[config.mk]
export PLATFORM = ihp-sg13g2
export DESIGN_NAME = lcd_frame_ctrl
export DESIGN_NICKNAME = d
export VERILOG_FILES = /design/src/rtl/lcd_pkg.sv /design/src/rtl/lcd_bl_pwm.sv /design/src/rtl/lcd_frame_ctrl.sv
export SDC_FILE = /design/constraint.sdc
export NUM_CORES = 1
export LEC_CHECK = 0
export BUFFER_PORTS_ARGS = -buffer_cell sg13g2_buf_4
export CORE_MARGIN = 22
export CORE_UTILIZATION = 35
export DETAILED_ROUTE_END_ITERATION = 12
export MAX_ROUTING_LAYER = Metal4
export PLACE_DENSITY = 0.57
export SYNTH_ARGS = -nofsm -noshare
export SYNTH_HDL_FRONTEND = slang
export SYNTH_SLANG_ARGS = --single-unit
[constraint.sdc]
create_clock -name lcd_pclk -period 1.9 [get_ports lcd_pclk]
set_clock_uncertainty 0.05 [all_clocks]
set_input_delay 0.285 -clock lcd_pclk [delete_from_list [all_inputs] [get_ports lcd_pclk]]
set_output_delay 0.285 -clock lcd_pclk [all_outputs]
set_load 0.01 [all_outputs]
[src/rtl/lcd_pkg.sv]
// Shared constants for the LCD frame controller: FSM encoding, bus widths and
// the backlight ramp helper.
package lcd_pkg;

   localparam int unsigned PAGE_W = 3;
   localparam int unsigned RGB_W  = 24;

   localparam logic [2:0] S_PANEL_RST = 3'd0;
   localparam logic [2:0] S_PWR_WAIT  = 3'd1;
   localparam logic [2:0] S_BLANK     = 3'd2;
   localparam logic [2:0] S_RAMP      = 3'd3;
   localparam logic [2:0] S_RUN       = 3'd4;

   // One ramp step: min(level + step, target), summed in 9 bits so the add cannot wrap.
   function automatic logic [7:0] ramp_next(input logic [7:0] level,
                                            input logic [7:0] step,
                                            input logic [7:0] target);
      logic [8:0] sum;
      sum = {1'b0, level} + {1'b0, step};
      if (sum > {1'b0, target}) begin
         ramp_next = target;
      end else begin
         ramp_next = sum[7:0];
      end
   endfunction

endpackage

[src/rtl/lcd_bl_pwm.sv]
// Backlight PWM: 8-bit free-running counter compared against the level.
// Level 8'hFF means fully on; the output is registered and gated by en.
module lcd_bl_pwm (
   input  logic       clk,
   input  logic       rst,
   input  logic       en,
   input  logic [7:0] level,
   output logic       pwm
);

   logic [7:0] cnt;

   // Counter runs in every state; the enable only gates the registered output.
   always_ff @(posedge clk) begin
      if (rst) begin
         cnt <= 8'd0;
         pwm <= 1'b0;
      end else begin
         cnt <= cnt + 8'd1;
         pwm <= en & ((cnt < level) | (level == 8'hFF));
      end
   end

endmodule

[src/rtl/lcd_frame_ctrl.sv]
// Frame-level sequencer for the RGB LCD timing generator: panel power-up,
// blanking, backlight ramp, frame counting and tear-free page switching.
module lcd_frame_ctrl
   import lcd_pkg::*;
#(
   parameter int unsigned RST_CYC      = 1000,
   parameter int unsigned PWR_WAIT     = 100000,
   parameter int unsigned BLANK_FRAMES = 2,
   parameter int unsigned RAMP_STEP    = 8,
   parameter int unsigned BLINK_FRAMES = 30
) (
   input  logic              lcd_pclk,
   input  logic              rst,
   input  logic              data_req,
   input  logic [10:0]       v_disp,
   input  logic [RGB_W-1:0]  pixel_in,
   output logic [RGB_W-1:0]  pixel_out,
   input  logic              page_req,
   input  logic [PAGE_W-1:0] page_id_in,
   output logic              page_ack,
   output logic [PAGE_W-1:0] page_cur,
   input  logic [7:0]        bl_duty,
   output logic              lcd_bl,
   output logic              lcd_rst,
   output logic              frame_end,
   output logic [15:0]       frame_cnt,
   output logic              blink,
   output logic              ready
);

   localparam int unsigned WAIT_MAX = (RST_CYC > PWR_WAIT) ? RST_CYC : PWR_WAIT;
   localparam int unsigned CYC_W    = $clog2(WAIT_MAX + 1);
   localparam int unsigned BLK_W    = $clog2(BLANK_FRAMES + 1);
   localparam int unsigned BLN_W    = $clog2(BLINK_FRAMES + 1);

   logic              req_d;
   logic [10:0]       line_cnt;
   logic              fall;
   logic              last_line;
   logic [BLN_W-1:0]  blink_cnt;
   logic [2:0]        state, state_d;
   logic [CYC_W-1:0]  cyc_cnt, cyc_d;
   logic [BLK_W-1:0]  blank_cnt, blank_d;
   logic [7:0]        bl_level, level_d;
   logic              pending;
   logic [PAGE_W-1:0] pend_id;
   logic              req_hold;
   logic              lit;

   assign fall      = req_d & ~data_req;
   assign last_line = (v_disp != 11'd0) && (line_cnt == v_disp - 11'd1);

   // Line counting on falling edges of data_req; frame_end follows the last line by one cycle.
   always_ff @(posedge lcd_pclk) begin
      if (rst) begin
         req_d     <= 1'b0;
         line_cnt  <= 11'd0;
         frame_end <= 1'b0;
      end else begin
         req_d     <= data_req;
         frame_end <= fall & last_line;
         if (fall) begin
            line_cnt <= last_line ? 11'd0 : line_cnt + 11'd1;
         end
      end
   end

   // Frame counter and blink divider, both advanced by frame_end.
   always_ff @(posedge lcd_pclk) begin
      if (rst) begin
         frame_cnt <= 16'd0;
         blink     <= 1'b0;
         blink_cnt <= '0;
      end else if (frame_end) begin
         frame_cnt <= frame_cnt + 16'd1;
         if (blink_cnt == BLN_W'(BLINK_FRAMES - 1)) begin
            blink     <= ~blink;
            blink_cnt <= '0;
         end else begin
            blink_cnt <= blink_cnt + 1'b1;
         end
      end
   end

   // Power-up sequencing and backlight level next-state.
   always_comb begin
      state_d = state;
      cyc_d   = cyc_cnt;
      blank_d = blank_cnt;
      level_d = bl_level;
      case (state)
         S_PANEL_RST: begin
            if (cyc_cnt == CYC_W'(RST_CYC - 1)) begin
               state_d = S_PWR_WAIT;
               cyc_d   = '0;
            end else begin
               cyc_d = cyc_cnt + 1'b1;
            end
         end
         S_PWR_WAIT: begin
            if (cyc_cnt == CYC_W'(PWR_WAIT - 1)) begin
               state_d = S_BLANK;
               cyc_d   = '0;
               blank_d = '0;
            end else begin
               cyc_d = cyc_cnt + 1'b1;
            end
         end
         S_BLANK: begin
            // A frame already under way on entry still ends with a frame_end and counts.
            if (frame_end) begin
               if (blank_cnt == BLK_W'(BLANK_FRAMES - 1)) begin
                  state_d = S_RAMP;
               end else begin
                  blank_d = blank_cnt + 1'b1;
               end
            end
         end
         S_RAMP: begin
            if (frame_end) begin
               level_d = ramp_next(bl_level, 8'(RAMP_STEP), bl_duty);
               if (level_d == bl_duty) begin
                  state_d = S_RUN;
               end
            end
         end
         S_RUN: begin
            if (frame_end) begin
               level_d = bl_duty;
            end
         end
         default: begin
            state_d = S_PANEL_RST;
         end
      endcase
   end

   // Sequencer state registers.
   always_ff @(posedge lcd_pclk) begin
      if (rst) begin
         state     <= S_PANEL_RST;
         cyc_cnt   <= '0;
         blank_cnt <= '0;
         bl_level  <= 8'd0;
      end else begin
         state     <= state_d;
         cyc_cnt   <= cyc_d;
         blank_cnt <= blank_d;
         bl_level  <= level_d;
      end
   end

   // Page handshake: latch one request, commit it on a frame boundary, then
   // wait for page_req to drop before accepting another.
   always_ff @(posedge lcd_pclk) begin
      if (rst) begin
         pending  <= 1'b0;
         pend_id  <= '0;
         page_cur <= '0;
         page_ack <= 1'b0;
         req_hold <= 1'b0;
      end else begin
         page_ack <= frame_end & pending;
         if (frame_end & pending) begin
            page_cur <= pend_id;
            pending  <= 1'b0;
            req_hold <= 1'b1;
         end else begin
            if (page_req & ~pending & ~req_hold) begin
               pending <= 1'b1;
               pend_id <= page_id_in;
            end
            if (~page_req) begin
               req_hold <= 1'b0;
            end
         end
      end
   end

   assign lit       = (state == S_RAMP) || (state == S_RUN);
   assign pixel_out = lit ? pixel_in : '0;
   assign lcd_rst   = (state != S_PANEL_RST);
   assign ready     = (state == S_RUN);

   lcd_bl_pwm u_bl_pwm (
      .clk   (lcd_pclk),
      .rst   (rst),
      .en    (lit),
      .level (bl_level),
      .pwm   (lcd_bl)
   );

endmodule

### Yosys cells after proc, flatten, opt, wreduce, memory -nomap -nowiden

Index checks and enable logic that the tools add are counted.

* input bits: 50
* logic and storage cells: 99
* register bits: 83

* add/sub/neg operators: 8
* bitwise logic cells: 13
* reductions and logical operators: 14
* order comparisons: 2
* equal/unequal tests: 20
* mux-type cells: 25

Operator list (number)
* $mux 8: 5
* $mux 17: 2
* $pmux 17 s2: 1
* $mux 24: 1
* $mux 3: 6
* $add 17x1->17 const B: 1
* $eq 17x10->1 const B: 1
* $eq 17x17->1 const B: 1
* $add 16x1->16 const B: 1
* $ne 2x2->1 const B: 8
* $pmux 8 s2: 1
* $pmux 3 s5: 1
* $add 11x1->11 const B: 1
* $eq 11x11->1: 1
* $mux 11: 1
* $reduce_bool 11->1: 1
* $sub 11x1->11 const B: 1
* $add 8x4->9 const B: 1
* $gt 9x8->1: 1
* $add 8x1->8 const B: 1
* $eq 8x8->1: 1
* $eq 8x8->1 const B: 1
* $lt 8x8->1: 1
* $reduce_and 7->1: 1
* 24 further kinds: 41

### Longest topological paths before layout

Gate-level depths: netlist of the first run.

* depth in word-level cells: 9
* depth in mapped cells: 10
* gate-level depth less buffers: 7

### By module

Synthesis of the first run repeated with hierarchy kept, for this count alone.

* cells, all modules: 579
* area total of the unflattened synthesis: 8917.5 um^2

Modules (own cells, without submodules)
* lcd_frame_ctrl: area each 7994.2 um^2, instances 1, cells each 520
* lcd_bl_pwm: area each 923.4 um^2, instances 1, cells each 59

### Least setup slack after synthesis of the first run

Ideal clock, no wire load.

* path kind: reg-to-reg
* start: register frame_end
* end: register frame_cnt[15]
* arrival: 1.414 ns
* required time: 1.730 ns
* library setup time: 0.120 ns
* period minus slack after synthesis: 1.585 ns
* setup slack: 0.315 ns
* stages on the path, launching flop included: 11
* cell sequence: dfrbpq_1 > buf_8 > and4_1 > buf_2 > nand4_1 > nor3_2 > and3_1 > buf_8 > nand4_1 > xor2_1 > nor2_2

RTL lines
* start, declared: line lcd_frame_ctrl.sv:25 `output logic frame_end,`
* start signal, assigned: line lcd_frame_ctrl.sv:61 `frame_end <= fall & last_line;`
* end signal, assigned: line lcd_frame_ctrl.sv:75 `frame_cnt <= frame_cnt + 16'd1;`
* end, declared: line lcd_frame_ctrl.sv:26 `output logic [15:0] frame_cnt,`

### Worst setup path after layout of the first run

* start: register state[1]
* end: output port pixel_out[19]

* word-level cells in the longest chain between the ends: 3
* elaborated cells on any way between the ends: 4

RTL lines
* start, declared: line lcd_frame_ctrl.sv:41 `logic [2:0] state, state_d;`
* start signal, assigned: line lcd_frame_ctrl.sv:146 `state <= state_d;`
* $eq 3x2->1 or $eq 3x3->1 (tied branches): line lcd_frame_ctrl.sv:180 `assign lit = (state == S_RAMP) || (state == S_RUN);`
* $logic_or 1x1->1 (*): line lcd_frame_ctrl.sv:180
* $mux 24 (*): line lcd_frame_ctrl.sv:181 `assign pixel_out = lit ? pixel_in : '0;`
* end, declared: line lcd_frame_ctrl.sv:17 `output logic [RGB_W-1:0] pixel_out,`

Every way passes the cells marked *; elsewhere a longest branch is shown, timed or not.

==> results of run 1 <==
final timing paths:
check                                   from             to  slack (ns)  cells past startpoint
worst max-delay path                state[1]  pixel_out[19]        0.17                      6
worst min-delay path                data_req          req_d        0.10                      2
worst max register to register   bl_level[5]    bl_level[6]        0.19                      9
worst min register to register  blank_cnt[1]   blank_cnt[1]        0.24                      2
logic make-up after synthesis:
kind of cell / Yosys count / synth area share
AO/OA/AOI/OAI: 94 / 0.104
XOR/XNOR: 63 / 0.101
buffers and inverters: 69 / 0.0564
flip-flops: 83 / 0.447
multiplexers: 8 / 0.0160
other: 1 / 0.000798
AND/OR/NAND/NOR: 283 / 0.275
placed cells by master (no fill, tap or decap), types with 10 or more instances in the layout:
master    count
a21oi_1      34
and2_1       36
and3_1       10
buf_1        23
buf_16       16
buf_4        98
dfrbpq_1     83
inv_1        43
nand2_1      48
nand2b_1     25
nand3_1      26
nand4_1      15
nor2_1       77
o21ai_1      34
tiehi        83
xnor2_1      33
xor2_1       30
worst max-delay path: stages (launching register included):
cell      delay [ns]
dfrbpq_1        0.22
nor2b_2         0.17
mux2_2          0.19
buf_1           0.14
buf_1           0.16
and2_1          0.12
buf_4           0.10
registers in the layout, indices dropped and copies added (netlist names):
name,count
req_hold,1
blink_cnt,5
pend_id,3
page_cur,3
pending,1
state,3
blink,1
bl_level,8
u_bl_pwm.pwm,1
line_cnt,11
cyc_cnt,17
frame_end,1
blank_cnt,2
page_ack,1
req_d,1
frame_cnt,16
u_bl_pwm.cnt,8
metal layers:
metal / vias up / routed length, um
Metal5: - / 0
Metal3: 49 / 8310
Metal1: 2366 / -
Metal4: 0 / 280
Metal2: 1918 / 9130
power by group through the flow:
stage           logic, W  clock network (W)  registers (W)
5_1_grt         0.000187            0.00197        0.00240
3_5_place_dp    0.000166                  0        0.00242
2_1_floorplan  0.0000895                  0        0.00241
3_3_place_gp    0.000164                  0        0.00242
6_report        0.000168            0.00186        0.00240
4_1_cts         0.000167            0.00191        0.00240
what timing repair did:
| action | in CTS | in global routing |
|---|---|---|
| hold endpoints to repair | 0 | 0 |
| gates resized for setup | 0 | 4 |
| endpoints found under the setup margin | 0 | 9 |
area by class of cell:
class	count	area, sq um	area share
repair buffers	124	1630	0.138
tie cells	83	602	0.0510
clock inverters	13	70.8	0.00600
flip-flops and latches	83	4070	0.345
clock buffers	17	749	0.0635
multi-input cells	448	4520	0.383
inverters	30	163	0.0138
through the flow:
| stage | setup WS (ns) | utilization | area (sq um) | cells | power, W |
|---|---|---|---|---|---|
| 3_5_place_dp | 0.0832 | 0.430 | 11000 | 768 | 0.00259 |
| 3_3_place_gp | 0.146 | 0.430 | 11000 | 768 | 0.00258 |
| 2_1_floorplan | 0.315 | - | 9690 | 683 | 0.00250 |
| 6_report | 0.170 | 0.462 | 11800 | 798 | 0.00442 |
| 4_1_cts | 0.0143 | 0.462 | 11800 | 798 | 0.00447 |
| 5_1_grt | 0.0268 | 0.462 | 11800 | 798 | 0.00455 |
==> impl_metrics.json, run 1 <==
{
  "setup_violations": 0,
  "syn2layout_area_growth_pct": 29.7,
  "ys_seq_area_frac": 0.447,
  "tightest_slew_ns": 0.407,
  "p_sw_w": 0.000673,
  "synth_top_area_frac": 0.447,
  "endpoint_kind": "output port",
  "combPwrFrac": 0.038,
  "row_count": 42,
  "cts_tree": "done",
  "tap_cells": 0,
  "initial_utilization": 0.356,
  "fillers": 1544,
  "fin_nets": 837,
  "yosys.area.top_type": "dfrbpq_1",
  "num_antenna_cells": 0,
  "ys_warn_count": 1,
  "status": "complete, but fails checks",
  "synth-seq-cells": 83,
  "grt_pass1_vias": 4508,
  "critPathMaxFanout": 8,
  "cts_setup_buffers": 0,
  "ys_types": 35,
  "place_hpwl_um": 14300,
  "cts_sinks": 83,
  "synth-main-ff-cell": "dfrbpq_1",
  "slew_violations": 0,
  "arrival_ns": 1.40,
  "min_period_ns": 1.73,
  "slew_headroom": 0.838,
  "powerDensity_mw_per_mm2": 375,
  "antenna_found_initial": 0,
  "drv_fanout": 1,
  "grt-busiest-layer": "Metal2",
  "drt-pass1-iter-count": 4,
  "clk_pin_slew_worst_paths_ns": 0.03,
  "die_y_um": 205,
  "drive_above_1_share": 0.160,
  "path_class": "flop to output port",
  "htreeDepth": 4,
  "core_sq_mm": 0.0255,
  "hold_buffers": 0,
  "clockBufferDepth": 2,
  "cts-root-buf": "buf_8",
  "port_buffers": 98,
  "drt_iter0_drc": 145,
  "p_int_w": 0.00375,
  "syn_area_per_cell_sq_um": 15.1,
  "hold_class": "primary input to flop",
  "gr-usage-metal4": 0.000632,
  "wl_um": 17700,
  "synth_commonest_cells": "dfrbpq_1, nor2_1, nand2_1",
  "max_cap_viol_count": 0,
  "io_pins": 99,
  "viasPerCell": 5.43,
  "peakVddDrop_mv": 7.32,
  "max_freq_mhz": 578,
  "grt_use_total": 0.0792,
  "period_share": 0.911,
  "overflow": 0,
  "grt_pass1_wl_um": 28200,
  "wl_per_cell_um": 22.2,
  "grt_max_degree": 17,
  "clkLatencyLatePin_ns": 0.29,
  "p_clk_frac": 0.420,
  "tns_ns": 0,
  "pwr-share-seq": 0.542,
  "cts_buffers": 17,
  "violations": "fanout limit",
  "drt_drc_violations_left": 0,
  "synth_most_common_cell": "dfrbpq_1",
  "hold_violations": 0,
  "grt_use_metal2": 0.138,
  "netlist_instances": 601,
  "rsz0062_at_grt": "no",
  "required_ns": 1.56,
  "drtAntennaViolNets": 0,
  "synth_area_sq_mm": 0.00910,
  "leakage_nw": 922,
  "gp_congestion": 0.718,
  "holdWs_ns": 0.102,
  "ys_top_cells_by_area": "dfrbpq_1, nor2_1, xnor2_1",
  "grt.metal3_usage": 0.0947,
  "die_w_um": 205,
  "startpoint_type": "flop",
  "dieArea_sq_mm": 0.0421,
  "p_sw_frac": 0.152,
  "routed-via-count": 4333
}
(Power assumes the default switching activity.)
==> run 2: changes to the inputs <==
--- a/config.mk
+++ b/config.mk
@@ -10,7 +10,6 @@
 export CORE_UTILIZATION = 35
 export DETAILED_ROUTE_END_ITERATION = 12
 export MAX_ROUTING_LAYER = Metal4
-export PLACE_DENSITY = 0.57
 export SYNTH_ARGS = -nofsm -noshare
 export SYNTH_HDL_FRONTEND = slang
 export SYNTH_SLANG_ARGS = --single-unit
==> run 2 against run 1 <==
The run still ends with fanout limit unresolved. Worst setup slack gained 0.0069 ns. Sequential share of layout area shrank 0.11 points. Count of clock-buffer cells in the layout is the same. Register-to-register slack gained 0.03 ns. Critical path depth shrank 1. Wire length shrank 3.0%. Final cell count grew 1.0%. Clock power is essentially flat. Sequential power is essentially flat. Utilization grew 0.14 points. Total power is essentially flat. Critical path type unchanged. Largest power group unchanged.
==> impl_metrics.json, run 2 (synthesized netlist as in run 1, its figures left out) <==
{
  "status": "complete, but fails checks",
  "violations": "fanout limit",
  "crit_end": "pixel_out[7]",
  "seqCellArea_sq_mm": 0.00407,
  "leakage_nw": 917,
  "cts_sinks": 83,
  "critPathMaxFanout": 8,
  "hold_buffers": 0,
  "p_sw_frac": 0.152,
  "grt_pass1_vias": 4421,
  "powerDensity_mw_per_mm2": 374,
  "cts_tree": "done",
  "endpoint_kind": "output port",
  "fillers": 1551,
  "period_share": 0.907,
  "min-delay-start": "data_req",
  "layout_commonest_cell": "buf_4",
  "hold_violations": 0,
  "path_class": "flop to output port",
  "cts-root-buf": "buf_8",
  "htreeDepth": 4,
  "r2r_slack_ns": 0.22,
  "drt_iter0_drc": 156,
  "p_int_w": 0.00375,
  "reg2reg_to": "bl_level[1]",
  "dieArea_sq_mm": 0.0421,
  "tns_ns": 0,
  "wl_um": 17200,
  "fin_area_sq_mm": 0.0118,
  "setup_violations": 0,
  "row_count": 42,
  "die_y_um": 205,
  "required_ns": 1.56,
  "startpoint_type": "flop",
  "drive_above_1_share": 0.156,
  "syn2layout_area_growth_pct": 30.1,
  "wl_per_cell_um": 21.3,
  "initial_utilization": 0.356,
  "multiInputGateArea_sq_mm": 0.00451,
  "gp_congestion": 0.724,
  "slew_headroom": 0.844,
  "grt_use_total": 0.0776,
  "tightest_slew_ns": 0.390,
  "antenna_found_initial": 0,
  "drv_fanout": 1,
  "max_freq_mhz": 580,
  "drt-pass1-iter-count": 4,
  "clk_pin_slew_worst_paths_ns": 0.03,
  "cts_buffers": 17,
  "num_antenna_cells": 0,
  "core_sq_mm": 0.0255,
  "clkLatencyLatePin_ns": 0.30,
  "place_hpwl_um": 13800,
  "reg_top3": "cyc_cnt: 17 flops, frame_cnt: 16 flops, line_cnt: 11 flops",
  "largest_reg_flops": 17,
  "place_area_sq_mm": 0.0110,
  "combPwrFrac": 0.038,
  "viasPerCell": 5.29,
  "port_buffers": 98,
  "peakVddDrop_mv": 6.45,
  "tap_cells": 0,
  "cts_setup_buffers": 0,
  "holdWs_ns": 0.0999,
  "max_cap_viol_count": 0,
  "grt_max_degree": 17,
  "r2r_cells": 9,
  "layout_common_cells": "buf_4, dfrbpq_1, tiehi",
  "pwr-share-seq": 0.542,
  "p_sw_w": 0.000673,
  "top_register": "cyc_cnt",
  "fin_nets": 845,
  "io_pins": 99,
  "reg2reg_from": "bl_level[4]",
  "drtAntennaViolNets": 0,
  "hold_class": "primary input to flop",
  "arrival_ns": 1.39,
  "die_w_um": 205,
  "slew_violations": 0,
  "p_clk_frac": 0.420,
  "timing.critical_path.from": "state[1]",
  "cts_resized": 0,
  "rsz0062_at_grt": "no",
  "min_period_ns": 1.72,
  "drt_drc_violations_left": 0,
  "grt_pass1_wl_um": 27400,
  "routed-via-count": 4265,
  "clockBufferDepth": 2,
  "overflow": 0
}
==> run 2: area by class of cell <==
class | count | area share
sequential | 83 | 0.343
clock buffer | 17 | 0.0633
inverter | 30 | 0.0138
tie | 83 | 0.0509
multi-input combinational | 448 | 0.381
timing repair buffer | 132 | 0.142
clock inverter | 13 | 0.00598
==> run 2: critical path, cell delays in order, from the launching register on <==
cell and delay, ns:
dfrbpq_1 0.25, nor2b_1 0.22, mux2_1 0.22, buf_1 0.18, and2_1 0.13, buf_4 0.10
==> run 2: layer usage <==
layer / vias to the layer above / share of wire / track usage / routed length, um
Metal4: 0 / 0.022 / 0 / 374
Metal5: - / 0 / - / 0
Metal3: 56 / 0.47 / 0.0939 / 8070
Metal2: 1830 / 0.51 / 0.134 / 8740
Metal1: 2379 / - / - / -
==> run 2: power groups by stage <==
stage	Combinational [W]	Clock (W)	Sequential, W
after global placement	0.000167	0	0.00242
final	0.000169	0.00186	0.00240
after detailed placement	0.000168	0	0.00242
after floorplan	0.0000895	0	0.00241
after CTS	0.000169	0.00191	0.00240
after global routing	0.000189	0.00198	0.00240
==> run 2: worst min path at each step <==
| stage | endpoint | slack [ns] | cells past startpoint |
|---|---|---|---|
| 6_report | req_d | 0.1 | 2 |
| 5_1_grt | req_d | 0.08 | 2 |
| 4_1_cts | req_d | 0.08 | 2 |
| 3_5_place_dp | blank_cnt[1] | 0.23 | 2 |
| 3_3_place_gp | blank_cnt[1] | 0.23 | 2 |
| 2_1_floorplan | blank_cnt[1] | 0.21 | 2 |
==> run 2: per-stage QoR <==
stage / worst slack [ns] / total power, W / utilization / instances
2_1_floorplan: 0.315 / 0.00250 / - / 683
3_3_place_gp: 0.223 / 0.00259 / 0.432 / 776
3_5_place_dp: 0.193 / 0.00259 / 0.432 / 776
4_1_cts: 0.139 / 0.00447 / 0.464 / 806
5_1_grt: 0.0206 / 0.00457 / 0.464 / 806
6_report: 0.177 / 0.00443 / 0.464 / 806
